`src/rtl/gray_bcd_pkg.sv`:
```
`default_nettype none
// =============================================================================
// Package     : gray_bcd_pkg
// Description : Shared state encoding, digit constants and Gray-code validity
//               helper for the Gray-to-BCD stream decoder.
// Revision    : 1.0 - initial release
// =============================================================================
package gray_bcd_pkg;

    localparam int          DIGIT_W        = 4;
    localparam int          BCD_MAX        = 9;
    localparam logic [3:0]  INVALID_NIBBLE = 4'hF;

    typedef enum logic [1:0] {
        IDLE   = 2'd0,
        DECODE = 2'd1,
        OUTPUT = 2'd2
    } gray_bcd_state_e;

    // A Gray code is a legal digit when its binary value lies in 0..9.
    function automatic logic is_valid_gray_digit(input logic [3:0] gray);
        logic [3:0] bin;
        bin[3] = gray[3];
        bin[2] = bin[3] ^ gray[2];
        bin[1] = bin[2] ^ gray[1];
        bin[0] = bin[1] ^ gray[0];
        return (int'(bin) <= BCD_MAX);
    endfunction

endpackage
`default_nettype wire

```
`src/rtl/gray_serial_decoder.sv`:
```
`default_nettype none
// =============================================================================
// Module      : gray_serial_decoder
// Description : Bit-serial, MSB-first Gray-to-binary conversion of one 4-bit
//               code over four cycles; done pulses on the bit-0 cycle.
// Revision    : 1.0 - initial release
// =============================================================================
module gray_serial_decoder
    import gray_bcd_pkg::*;
(
    input  logic       clk,
    input  logic       rst_n,
    input  logic       load,
    input  logic [3:0] gray,
    output logic       done,
    output logic [3:0] bin,
    output logic       invalid
);

    logic [3:0] r_gray;
    logic [3:0] r_bin;
    logic [1:0] r_cnt;
    logic       r_busy;
    logic       r_prev;
    logic       w_bit;

    // r_prev starts at 0 so the first step yields b3 = g3.
    assign w_bit = r_gray[r_cnt] ^ r_prev;

    always_ff @(posedge clk or negedge rst_n) begin
        if (!rst_n) begin
            r_gray <= 4'd0;
            r_bin  <= 4'd0;
            r_cnt  <= 2'd0;
            r_busy <= 1'b0;
            r_prev <= 1'b0;
        end else if (load) begin
            r_gray <= gray;
            r_bin  <= 4'd0;
            r_cnt  <= 2'd3;
            r_busy <= 1'b1;
            r_prev <= 1'b0;
        end else if (r_busy) begin
            r_bin[r_cnt] <= w_bit;
            r_prev       <= w_bit;
            r_cnt        <= r_cnt - 2'd1;
            if (r_cnt == 2'd0) begin
                r_busy <= 1'b0;
            end
        end
    end

    // Bit 0 is forwarded combinationally so the digit is usable on the done cycle.
    assign done    = r_busy && (r_cnt == 2'd0);
    assign bin     = done ? {r_bin[3:1], w_bit} : r_bin;
    assign invalid = !is_valid_gray_digit(r_gray);

endmodule
`default_nettype wire

```
`src/rtl/gray_to_bcd_stream_decoder.sv`:
```
`default_nettype none
// =============================================================================
// Module      : gray_to_bcd_stream_decoder
// Description : Streams Gray-coded digits in, packs decoded digits into a BCD
//               word with count and sticky error, and hands the word out over
//               valid/ready. Define GRAY_BCD_BIN_OUT_EN to add a binary output.
// Revision    : 1.0 - initial release
// =============================================================================
module gray_to_bcd_stream_decoder
    import gray_bcd_pkg::*;
#(
    parameter  int NUM_DIGITS = 4,
    localparam int CNT_W      = $clog2(NUM_DIGITS + 1)
`ifdef GRAY_BCD_BIN_OUT_EN
    ,
    localparam int BIN_W      = $clog2(10 ** NUM_DIGITS)
`endif
)(
    input  logic                          clk,
    input  logic                          rst_n,
    input  logic                          in_valid,
    output logic                          in_ready,
    input  logic [3:0]                    in_gray,
    input  logic                          in_last,
    output logic                          out_valid,
    input  logic                          out_ready,
    output logic [DIGIT_W*NUM_DIGITS-1:0] out_bcd,
    output logic [CNT_W-1:0]              out_ndigits,
    output logic                          out_err
`ifdef GRAY_BCD_BIN_OUT_EN
    ,
    output logic [BIN_W-1:0]              out_bin
`endif
);

    localparam int         c_WORD_W    = DIGIT_W * NUM_DIGITS;
    localparam logic [1:0] c_ST_IDLE   = IDLE;
    localparam logic [1:0] c_ST_DECODE = DECODE;
    localparam logic [1:0] c_ST_OUTPUT = OUTPUT;

    logic [1:0]          r_state;
    logic                r_last;
    logic [c_WORD_W-1:0] r_word;
    logic [CNT_W-1:0]    r_count;
    logic                r_err;

    logic                w_in_fire;
    logic                w_dec_done;
    logic [3:0]          w_dec_bin;
    logic                w_dec_invalid;
    logic [3:0]          w_nibble;
    logic [c_WORD_W-1:0] w_word_next;
    logic [CNT_W-1:0]    w_count_inc;
    logic                w_complete;

    assign in_ready  = (r_state == c_ST_IDLE);
    assign out_valid = (r_state == c_ST_OUTPUT);
    assign w_in_fire = in_valid && in_ready;

    gray_serial_decoder u_dec (
        .clk     (clk),
        .rst_n   (rst_n),
        .load    (w_in_fire),
        .gray    (in_gray),
        .done    (w_dec_done),
        .bin     (w_dec_bin),
        .invalid (w_dec_invalid)
    );

    assign w_nibble    = w_dec_invalid ? INVALID_NIBBLE : w_dec_bin;
    assign w_count_inc = r_count + CNT_W'(1);
    assign w_complete  = r_last || (w_count_inc == CNT_W'(NUM_DIGITS));

    generate
        if (NUM_DIGITS == 1) begin : g_word_single
            assign w_word_next = w_nibble;
        end else begin : g_word_multi
            assign w_word_next = {r_word[c_WORD_W-DIGIT_W-1:0], w_nibble};
        end
    endgenerate

`ifdef GRAY_BCD_BIN_OUT_EN
    logic [BIN_W-1:0] r_acc;
    logic [BIN_W-1:0] w_acc_next;

    assign w_acc_next = r_acc * BIN_W'(10) + BIN_W'(w_nibble);

    always_ff @(posedge clk or negedge rst_n) begin
        if (!rst_n) begin
            r_acc <= '0;
        end else if (r_state == c_ST_DECODE && w_dec_done) begin
            r_acc <= w_acc_next;
        end else if (r_state == c_ST_OUTPUT && out_ready) begin
            r_acc <= '0;
        end
    end

    assign out_bin = r_err ? '0 : r_acc;
`endif

    always_ff @(posedge clk or negedge rst_n) begin
        if (!rst_n) begin
            r_state <= c_ST_IDLE;
            r_last  <= 1'b0;
            r_word  <= '0;
            r_count <= '0;
            r_err   <= 1'b0;
        end else begin
            case (r_state)
                c_ST_IDLE: begin
                    if (w_in_fire) begin
                        r_last  <= in_last;
                        r_state <= c_ST_DECODE;
                    end
                end
                c_ST_DECODE: begin
                    if (w_dec_done) begin
                        r_word  <= w_word_next;
                        r_count <= w_count_inc;
                        r_err   <= r_err | w_dec_invalid;
                        r_state <= w_complete ? c_ST_OUTPUT : c_ST_IDLE;
                    end
                end
                c_ST_OUTPUT: begin
                    if (out_ready) begin
                        r_word  <= '0;
                        r_count <= '0;
                        r_err   <= 1'b0;
                        r_last  <= 1'b0;
                        r_state <= c_ST_IDLE;
                    end
                end
                default: r_state <= c_ST_IDLE;
            endcase
        end
    end

    assign out_bcd     = r_word;
    assign out_ndigits = r_count;
    assign out_err     = r_err;

endmodule
`default_nettype wire

```
`config.mk`:
```
export PLATFORM = ihp-sg13g2
export DESIGN_NAME = gray_to_bcd_stream_decoder
export DESIGN_NICKNAME = d
export VERILOG_FILES = /design/src/rtl/gray_bcd_pkg.sv /design/src/rtl/gray_serial_decoder.sv /design/src/rtl/gray_to_bcd_stream_decoder.sv
export SDC_FILE = /design/constraint.sdc
export NUM_CORES = 1
export LEC_CHECK = 0
export ABC_AREA = 1
export ABC_CLOCK_PERIOD_IN_PS = 1090
export BUFFER_PORTS_ARGS = -buffer_cell sg13g2_buf_2
export CORE_MARGIN = 20
export CORE_UTILIZATION = 55
export DETAILED_ROUTE_END_ITERATION = 8
export GPL_TIMING_DRIVEN = 0
export PLACE_DENSITY = 0.81
export SKIP_CTS_REPAIR_TIMING = 1
export SLEW_MARGIN = 5
export SYNTH_ARGS = -nofsm -noshare
export SYNTH_HDL_FRONTEND = slang
export SYNTH_SLANG_ARGS = --single-unit
```
`constraint.sdc`:
```
create_clock -name clk -period 1.09 [get_ports clk]
set_input_delay 0.0545 -clock clk [delete_from_list [all_inputs] [get_ports clk]]
set_output_delay 0.0545 -clock clk [all_outputs]
set_load 0.1 [all_outputs]
```
## Word level (Yosys, flattened, before mapping)

Cells that the tools add are included.

- Bits in registers: 35
- Bits in latches: 0
- Memory bits (writable): 0
- Memory bits (read-only): 0
- Memories: 0

- $add $sub $neg: 2
- Multiply operators: 0
- Divide/modulo/power cells: 0
- Order comparisons: 3
- Eq/ne operators: 6
- Shifts and indexed selects: 0
- Multiplexer cells: 31
- Bitwise operators: 5
- Reductions and logical operators: 13

Operators by type and width:

| kind | number |
|---|---|
| $mux W16 | 2 |
| $pmux W16 S2 | 1 |
| $mux W2 | 6 |
| $mux W4 | 3 |
| $mux W1 | 10 |
| $reduce_and A3 Y1 | 3 |
| $mux W3 | 2 |
| $ne A2 B1 Y1 const B | 3 |
| $pmux W2 S3 | 1 |
| $pmux W3 S2 | 1 |
| $reduce_bool A2 Y1 | 3 |
| $bwmux W4 | 1 |
| $le A4 B4 Y1 const B | 1 |
| $logic_not A2 Y1 | 2 |
| $pmux W1 S2 | 2 |
| $xor A1 B1 Y1 | 4 |
| $add A3 B1 Y3 const B | 1 |
| $eq A3 B3 Y1 const B | 1 |
| $logic_and A1 B1 Y1 | 3 |
| $lt A2 B3 Y1 const B | 1 |
| $bmux W1 S2 | 1 |
| $demux W1 S2 | 1 |
| $eq A2 B1 Y1 const B | 1 |
| $eq A2 B2 Y1 const B | 1 |
| 5 further kinds | 5 |

## Longest topological paths before layout

Gate-level depths: netlist of the first run.

- Depth after elaboration: 8
- Gate-level depth with buffers: 9
- Depth with buffers taken out: 9

## By module

From an unflattened synthesis of the first run, not the netlist that was laid out.

- Cells, all modules: 187
- Area, all modules: 3,022.8 µm²

By module, submodules not included:

| module | times used | cells an instance | area each (µm²) | seq. area each (µm²) |
|---|---|---|---|---|
| gray_to_bcd_stream_decoder | 1 | 114 | 1,890.6 | 1,126.7 |
| gray_serial_decoder | 1 | 73 | 1,132.2 | 587.9 |

## Least setup slack after synthesis of the first run

No wires, ideal clock.

- Kind: reg-to-reg
- Start: reg r_state[0]
- End: reg u_dec.r_gray[1]
- Library setup time: 126 ps
- Arrival time: 1,398 ps
- Path slack: -434 ps
- Stages on the path, launching flop included: 6
- Period minus slack after synthesis: 1,524 ps
- Path through: dfrbpq_1 nor2_1 nand2_1 buf_1 nor2_1 a21oi_1

- Cells in the longest elaborated chain, start to end: 2

RTL lines:

| element | line | RTL |
|---|---|---|
| start: declaration | gray_to_bcd_stream_decoder.sv:41 | `logic [1:0] r_state;` |
| start signal: assignment | gray_to_bcd_stream_decoder.sv:103 | `r_state <= c_ST_IDLE;` |
| start signal: assignment | gray_to_bcd_stream_decoder.sv:113 | `r_state <= c_ST_DECODE;` |
| start signal: assignment | gray_to_bcd_stream_decoder.sv:121 | `r_state <= w_complete ? c_ST_OUTPUT : c_ST_IDLE;` |
| $logic_not A2 Y1 | gray_to_bcd_stream_decoder.sv:56 | `assign in_ready = (r_state == c_ST_IDLE);` |
| via in_ready | gray_to_bcd_stream_decoder.sv:22 | `output logic in_ready,` |
| $logic_and A1 B1 Y1 | gray_to_bcd_stream_decoder.sv:58 | `assign w_in_fire = in_valid && in_ready;` |
| end signal: assignment | gray_serial_decoder.sv:38 | `r_gray <= gray;` |
| end: declaration | gray_serial_decoder.sv:20 | `logic [3:0] r_gray;` |

The timed path passes the listed nets, and every way through them passes these cells.
A chain may end at the register's enable or synchronous reset.

## Final worst setup path of the first run

- Start: reg u_dec.r_cnt[0]
- End: reg r_count[2], in the netlist out_ndigits[2]

- Cells in the longest elaborated chain, start to end: 4

RTL lines:

| element | line | RTL |
|---|---|---|
| start: declaration | gray_serial_decoder.sv:22 | `logic [1:0] r_cnt;` |
| start signal: assignment | gray_serial_decoder.sv:46 | `r_cnt <= r_cnt - 2'd1;` |
| $logic_not A2 Y1 | gray_serial_decoder.sv:54 | `assign done = r_busy && (r_cnt == 2'd0);` |
| $logic_and A1 B1 Y1 | gray_serial_decoder.sv:54 |  |
| $ne A2 B1 Y1 (no line) | -- |  |
| $reduce_and A3 Y1 (no line) | -- |  |
| end signal: assignment | gray_to_bcd_stream_decoder.sv:119 | `r_count <= w_count_inc;` |
| end: declaration | gray_to_bcd_stream_decoder.sv:44 | `logic [CNT_W-1:0] r_count;` |

Every way passes these cells.

==> flow_results.org, run 1 <==
** CTS
- Source-to-sink clock delay at the later pin of the worst-skew pair :: 0.22 ns
- Number of buffers added by the clock tree synthesis step :: 9
- The tree is rooted in a sg13g2_buf_4.
- Worst-case clock buffer depth :: 2
- Number of H-tree levels :: 3
- Register clock-pin slew on the reported worst setup and hold paths :: 0.04 ns
- TritonCTS built the clock tree.
- CTS saw 34 sinks.

** Status
- The run finished, with violations left.
- Violated checks :: setup timing

** Timing
- Setup repair after global routing could not meet its margin everywhere.
- Pins over their slew limit :: 0
- Setup slack on the critical path of the routed design comes to -0.00971 ns.
- Endpoints failing hold :: 0
- Of the available clock period, the critical path in the final layout requires 101%.
- Number of failing setup endpoints in the final timing report :: 1
- Worst slew pin tran :: 0.263 ns
- Number of max-fanout violations in the final report :: 0
- Final min period :: between 1 and 1.5 ns
- Static timing analysis puts the maximum clock frequency at 909 MHz.
- The clock arrives with between 0.007 and 0.008 ns of skew.
- Measured against its own limit, the worst slew margin works out to about nine tenths.

** Placement
- OpenSTA, run right after detailed placement, puts the worst setup slack at -0.284 ns.
- Total placed cells including tap cells :: around 220
- Half-perimeter wire length of the detailed placement result :: between 4000 and 5000 um
- In this run the cell area measured after placement is between 3000 and 4000 sq um.
- In this run the tool buffered the top-level ports with 30 buffer cells.
- At the end of routability-driven placement, the weighted congestion stood at around 0.49.

** Synthesis
- Top cell type's share of synthesized area :: between 50% and 60%
- FF+latch count, synth :: 34
- sg13g2_dfrbpq_1 takes more of the synthesized area than any other cell.
- The netlist uses 19 different library cells.
- Synthesized area :: around 2800 sq um
- Sequential share of the synthesized area :: around three fifths
- Warning count from the yosys run :: 1
- Most used standard cells in the synthesized netlist :: 39 x sg13g2_nand2_1, 34 x sg13g2_dfrbpq_1, 25 x sg13g2_inv_1, 20 x sg13g2_nor2_1, 20 x sg13g2_o21ai_1
- Synthesis produced a netlist with a net count of between 150 and 200.
- Leading cell type by number of instances after synthesis :: sg13g2_nand2_1
- Dividing the synthesized area by the synthesized cell count gives roughly 16 sq um.
- Among all flip-flop cells after synthesis, the most frequent one is sg13g2_dfrbpq_1.
- Dominant cells by area after synthesis :: sg13g2_dfrbpq_1 59%, sg13g2_nand2_1 9.9%, sg13g2_o21ai_1 6.4%
- In the synthesized netlist, the number of instances is between 150 and 200.

** Detailed routing
- 1st-iter DRT viols :: 115
- The count of nets left with antenna violations once routing finished came out at 0.
- Post-route DRC violation count :: 0
- Across all layers, the routed design uses 1388 vias.
- Final routed wire length divided by cell count :: 23.3 um
- After detailed routing, the number of vias per cell comes to between 5 and 6.
- Final wirelength :: around 5700 um
- Number of detailed-route iterations in the first pass :: 4

** Flow run
- The tool flagged a number of max-cap violations equal to 0.

** Setup path
- Kind of launch point of the worst setup path :: register
- Of all nets on the critical path, the largest fanout is 8.
- Data required time of the critical path :: 1.18 ns
- STA puts the critical path data arrival time at between 1 and 1.5 ns.
- Kind of capture point of the worst setup path :: register
- Path depth of the worst reg2reg path :: 9
- Start-to-end type of the worst setup path :: reg2reg

** GRT
- Pin count of the biggest net entering global routing :: 9
- Sum of overflow across all layers after global routing :: 0
- Global-route wire length before repair :: a little over 8000 um
- Busiest grt layer :: Metal2
- Fraction of Metal3 tracks used by global routing :: 8.49%
- Tot GR Track Use :: 6.23%
- For this run, global-route usage on Metal4 was measured as less than 1%.
- Vias in the first global route :: between 1000 and 1500
- Number of antenna violations at the first check in global routing :: 0
- In the global route stage, Metal2 resource usage came out at 16.9%.

** Die
- The floorplan step set the die width to around 110 um.
- Num ports :: 31
- Die outline area :: ~13000 sq um
- The die is ~110 um tall.
- The initial utilization of the core area, before any placement, comes to about three fifths.
- The initialized floorplan defines 18 standard-cell rows.
- The core region is between 4000 and 5000 sq um.
- Well-Tap Cells :: 0

** Power
- Across the VDD grid, the largest voltage drop is 11.6 mV.
- PD cells :: 1840 nW/um^2
- Static leakage :: between 100 and 150 nW

** Worst hold path
- The min-delay analysis places its worst path in the category in2reg.
- Along the worst hold path, the cell count comes to 3.

** Final layout
- Post-synthesis to final-layout area growth :: 29.3%
- The repair_antennas step left the layout with diodes totalling 0.
- Cells with a size suffix above 1 make up about a third of the layout.
- Number of standard cells in the layout, taps in and fillers out :: ~240
- For this run, the post-layout net count is 248.
- Post-route cell area :: roughly 3700 sq um
sequential cells by signal (all words and copies together) (netlist names):
signal,cells
out_bcd,16
u_dec.r_gray,4
out_ndigits,3
u_dec.r_bin,3
r_state,2
u_dec.r_cnt,2
out_err,1
r_last,1
u_dec.r_busy,1
u_dec.r_prev,1
worst max-delay path, cell delays in order, from the launching register on:
cell	delay [ns]
sg13g2_dfrbpq_2	0.21
sg13g2_buf_16	0.08
sg13g2_nor2_2	0.07
sg13g2_nand2_2	0.07
sg13g2_nand2_2	0.05
sg13g2_nand2_2	0.07
sg13g2_a21oi_2	0.16
sg13g2_buf_8	0.13
sg13g2_buf_16	0.07
sg13g2_o21ai_1	0.07
area by class of cell:
cell class                 instances  area, sq um
fill                             216         1190
multi-input combinational        112         1020
timing repair buffer              52          606
inverter                          27          161
clock inverter                     6         32.7
clock buffer                      10          138
sequential                        34         1670
buffer                             3         54.4
stage by stage:
stage               TNS (ns)  util, %  power [mW]  hold slack, ns
finish              -0.00971     75.6        6.78          0.0181
global route          -0.562     75.6        7.09         0.00738
CTS                    -4.79     69.8        6.24         0.00106
detailed placement     -4.16     66.3        5.59           0.235
global placement           0     64.8        5.43           0.227
floorplan             -0.949        -        4.93           0.152
final timing paths:
check	start	to	slack [ns]
worst max-delay path	u_dec.r_cnt[0]$_DFFE_PN0P_	out_ndigits[2]$_DFFE_PN0P_	-0.01
worst min register to register	out_bcd[14]$_DFFE_PN0P_	out_bcd[14]$_DFFE_PN0P_	0.29
worst max register to register	u_dec.r_cnt[0]$_DFFE_PN0P_	out_ndigits[2]$_DFFE_PN0P_	-0.01
min in group asynchronous	rst_n	out_ndigits[0]$_DFFE_PN0P_	0.22
max in group asynchronous	rst_n	out_bcd[15]$_DFFE_PN0P_	0.56
worst min-delay path	in_gray[2]	u_dec.r_gray[2]$_DFFE_PN0P_	0.02
kinds of logic after synthesis:
kind of cell	count (synthesis)	synth area share, %
AO/OA/AOI/OAI	33	11.0
buffers and inverters	31	8.16
flip-flops	34	58.5
multiplexers	1	0.638
AND/OR/NAND/NOR	78	21.6
layer usage:
layer / routed length, um / part of all wire, %
Metal2: 3150 / 55
Metal3: 2210 / 39
Metal4: 333 / 5.8
Metal5: 0 / 0
cells in the final DEF, fill, tap and decap left out, drive strengths merged:
master,synthesis,final
nor2,23,23
nand2b,1,1
nand3,8,8
buf,4,64
o21ai,20,20
nand3b,1,1
nand2,42,42
nor2b,3,3
dfrbpq,34,34
a21oi,12,12
inv,27,33
dlygate4sd3,0,1
mux2,1,1
a21o,1,1
report_power, final:
part	switching (mW)	internal (mW)
sequential	0.281	2.48
combinational	2.22	1.17
clock	0.309	0.329
Power figures use the tool's default switching activity.
==> run 2, diff against run 1 <==
--- a/config.mk
+++ b/config.mk
@@ -6,13 +6,13 @@
 export NUM_CORES = 1
 export LEC_CHECK = 0
 export ABC_AREA = 1
-export ABC_CLOCK_PERIOD_IN_PS = 1090
+export ABC_CLOCK_PERIOD_IN_PS = 1000
 export BUFFER_PORTS_ARGS = -buffer_cell sg13g2_buf_2
 export CORE_MARGIN = 20
-export CORE_UTILIZATION = 55
+export CORE_UTILIZATION = 46
 export DETAILED_ROUTE_END_ITERATION = 8
 export GPL_TIMING_DRIVEN = 0
-export PLACE_DENSITY = 0.81
+export PLACE_DENSITY = 0.72
 export SKIP_CTS_REPAIR_TIMING = 1
 export SLEW_MARGIN = 5
 export SYNTH_ARGS = -nofsm -noshare
==> constraint.sdc (replaced) <==
create_clock -name clk -period 1 [get_ports clk]
set_input_delay 0.05 -clock clk [delete_from_list [all_inputs] [get_ports clk]]
set_output_delay 0.05 -clock clk [all_outputs]
set_load 0.01 [all_outputs]
==> flow_results.org, run 2 (synthesis gave the netlist of run 1 again) <==
** Status
- Result of the run :: complete, but fails checks
- The final reports fail on setup timing.

** Setup path
- For the worst setup path, the data arrival time is about 1.1 ns.
- Path depth of the worst reg2reg path :: 10
- Worst path buffer plus inverter count :: 3
- Biggest cell delay along the critical path :: approximately 0.20 ns
- Counting stages on the worst path, the most repeated cell is sg13g2_nand2_2.
- The endpoint identified for the worst register-to-register timing path is out_ndigits[1]$_DFFE_PN0P_.
- Data required time of the critical path :: 1.10 ns
- Kind of capture point of the worst setup path :: register
- Crit path depth :: 10
- Slowest CP cell :: sg13g2_dfrbpq_2
- In this run the critical register-to-register path is launched from u_dec.r_cnt[0]$_DFFE_PN0P_.
- Highest fanout seen on the critical path :: 8
- Crit path max-delay family :: simple AND/OR/NAND/NOR gates
- The worst setup path is launched from a register.
- Start-to-end type of the worst setup path :: reg2reg
- Flop-to-flop setup slack :: -0.03 ns
- Chain of cells forming the critical path :: buf_8 > nor2_2 > nand2_2 > nand2_2 > nand2_2 > a21oi_2 > inv_4 > buf_16 > a21oi_2 > nor2_2

** Detailed routing
- Via total after detailed routing :: roughly 1300
- Final routed wire length divided by cell count :: between 20 and 25 um
- In this run, the number of DRC markers left after iteration 0 of detailed routing was between 50 and 60.
- For this run, design rule violations remaining after detail routing come to 0.
- Routed Metal2 length :: between 2000 and 3000 um
- For this block, the routed nets add up to between 5000 and 6000 um of wire.
- Signal routing reaches up to Metal4.
- Wire segments on Metal4 add up to between 100 and 150 um in the final route.
- Ratio of routed vias to standard cells :: roughly 5.3
- Metal3 wirelength from detailed routing :: between 2000 and 2500 um
- Number of detailed-route iterations in the first pass :: 4
- Number of antenna-violating nets in the routed design :: 0

** Power
- IR analysis of the VDD net gives a maximum drop of roughly 9.3 mV.
- For this design the total switching power over the nets is approximately 1.8 mW.
- Clock network power share :: between 10 and 15%
- The internal power of the cells totals 4.31 mW.
- Summed over all cells, the static leakage comes to roughly 170 nW.
- PD cells :: approximately 1700 nW/um^2
- Sequential power share :: between 40% and 50%
- Per report_power, the combinational group accounts for roughly two fifths of the total.
- Total Power :: ~6.1 mW
- Switching power share of the total :: between 20% and 30%

** Timing
- Headroom to the max-slew limit :: between 80% and 90%
- Worst slew pin tran :: about 0.27 ns
- Setup repair after global routing could not meet its margin everywhere.
- Least setup slack across all paths after layout :: -0.0317 ns
- The number of hold violations in the final report came to 0.
- The number of max-fanout violations in the final report came to 0.
- Portion of the clock cycle consumed by the worst path in the final layout :: 103%
- Number of failing setup endpoints in the final timing report :: 13
- Highest attainable clock frequency :: 969 MHz
- On the final layout, the worst hold slack is just over 0.009 ns.
- Across the routed clock network, the largest skew measured is approximately 0.0047 ns.
- Pins over their slew limit :: 0
- The worst path in the final design needs a cycle of just over 1 ns, including I/O delays and setup.

** GRT
- The initial antenna violation count was 0.
- Vias in the first global route :: approximately 1300
- Pin count of the biggest net entering global routing :: 9
- Sum of overflow across all layers after global routing :: 0
- The first global-routing pass estimated 7700 um of wire.
- Tot GR Track Use :: roughly 5.1%

** Placement
- Post-Place Cell Area :: roughly 3200 sq um
- Half-perimeter wire length of the detailed placement result :: 3780 um
- Total placed cells including tap cells :: 218
- At the placement stage, the worst setup path has a slack of -0.345 ns.
- Routability-driven placement finished with a final weighted congestion of just over 0.5.
- Port buffering added 30 buffers.

** Final layout
- Number of flip-flops under the largest register name :: 16
- Of the cells placed in the final design, the portion with a size suffix greater than 1 is 35.3%.
- The library cell used most frequently in the layout, excluding fill and tap cells, is sg13g2_buf_2.
- Excluding fillers, the count of instances in the completed layout stands at about 240.
- Summing all non-filler instances in the final layout gives an area of 3660 sq um.
- Relative to the synthesized area, the layout overhead comes to 28.8%.
- Layout filler cell count :: ~310
- Top library cells by usage in the layout, fill and taps aside :: 33 x sg13g2_buf_2, 32 x sg13g2_dfrbpq_1, 31 x sg13g2_inv_1, 22 x sg13g2_nand2_1
- Ant diodes :: 0
- Final nets :: approximately 250

** CTS
- CTS built an H-tree with a depth of 3.
- TritonCTS created 9 clock buffers.
- Worst-case clock buffer depth :: 2
- For this design, the sink count on the clock tree is 34.
- TritonCTS built the clock tree.
- Clock-pin slew was measured on the worst setup and hold paths at roughly 0.040 ns.
- The later pin in the worst-skew pair is clocked with a latency of 0.21 ns.
- The tree is rooted in a sg13g2_buf_4.

** Die
- The die covers around 14000 sq um.
- Num ports :: 31
- Chip Height :: ~120 um
- Row generation in the floorplan step produced 20 rows.
- Starting density of the core :: between 40% and 50%
- The flow inserted 0 tap cells.
- The die is between 100 and 150 um wide.
- After floorplanning, the core was sized to cover 5910 sq um.

** Flow run
- Maximum capacitance violations :: 0

** Worst hold path
- Classification of the worst-slack hold path :: in2reg
- Worst Min Path Start :: in_last
- Worst min-delay path endpoint :: r_last$_DFFE_PN0P_
- Worst hold path depth :: 3
## run 2: changes by cell type in the layout (fill, tap and decap cells not counted), sizes merged
| cell | previous run | this run |
|---|---|---|
| buf | 64 | 62 |
| dlygate4sd3 | 1 | 0 |
## run 2: worst max path at each step
stage,start,endpoint,slack (ns)
floorplan,u_dec.r_cnt[0]$_DFFE_PN0P_,out_bcd[10]$_DFFE_PN0P_,0.11
global placement,u_dec.r_cnt[0]$_DFFE_PN0P_,out_ndigits[1]$_DFFE_PN0P_,0.03
detailed placement,u_dec.r_cnt[0]$_DFFE_PN0P_,out_ndigits[0]$_DFFE_PN0P_,-0.35
CTS,u_dec.r_cnt[0]$_DFFE_PN0P_,out_ndigits[0]$_DFFE_PN0P_,-0.35
global route,u_dec.r_cnt[0]$_DFFE_PN0P_,out_ndigits[1]$_DFFE_PN0P_,-0.10
finish,u_dec.r_cnt[0]$_DFFE_PN0P_,out_ndigits[1]$_DFFE_PN0P_,-0.03
## run 2: worst reg2reg max path, stage delays in order, from the launching register on
cell	delay, ns
sg13g2_dfrbpq_2	0.20
sg13g2_buf_8	0.08
sg13g2_nor2_2	0.07
sg13g2_nand2_2	0.06
sg13g2_nand2_2	0.04
sg13g2_nand2_2	0.06
sg13g2_a21oi_2	0.14
sg13g2_inv_4	0.06
sg13g2_buf_16	0.09
sg13g2_a21oi_2	0.07
sg13g2_nor2_2	0.05
## run 2: power groups by stage
stage,sequential (mW),combinational (mW),clock [mW]
floorplan,2.98,1.18,0
CTS,2.95,1.89,0.681
global route,3.04,2.76,0.733
detailed placement,2.97,1.88,0
global placement,2.95,1.77,0
finish,2.99,2.49,0.663
## run 2: stage by stage
stage | utilization [%] | setup TNS, ns
floorplan | - | 0
global placement | 52.7 | 0
detailed placement | 54.0 | -5.67
CTS | 56.8 | -5.93
global route | 61.9 | -1.54
finish | 61.9 | -0.211
## run 2: metal layers
layer   vias up  global-route usage [%]
Metal1      710                       -
Metal2      547                    13.2
Metal3       25                    7.78
Metal4        0                       0
Metal5        -                       0
## run 2: cell type report
| type | count | area [sq um] | share of cell area [%] |
|---|---|---|---|
| buffer | 3 | 54.4 | 1.49 |
| sequential | 34 | 1670 | 45.6 |
| clock buffer | 9 | 131 | 3.57 |
| timing repair buffer | 50 | 586 | 16.0 |
| inverter | 27 | 154 | 4.21 |
| clock inverter | 6 | 32.7 | 0.892 |
| multi-input combinational | 112 | 1040 | 28.3 |
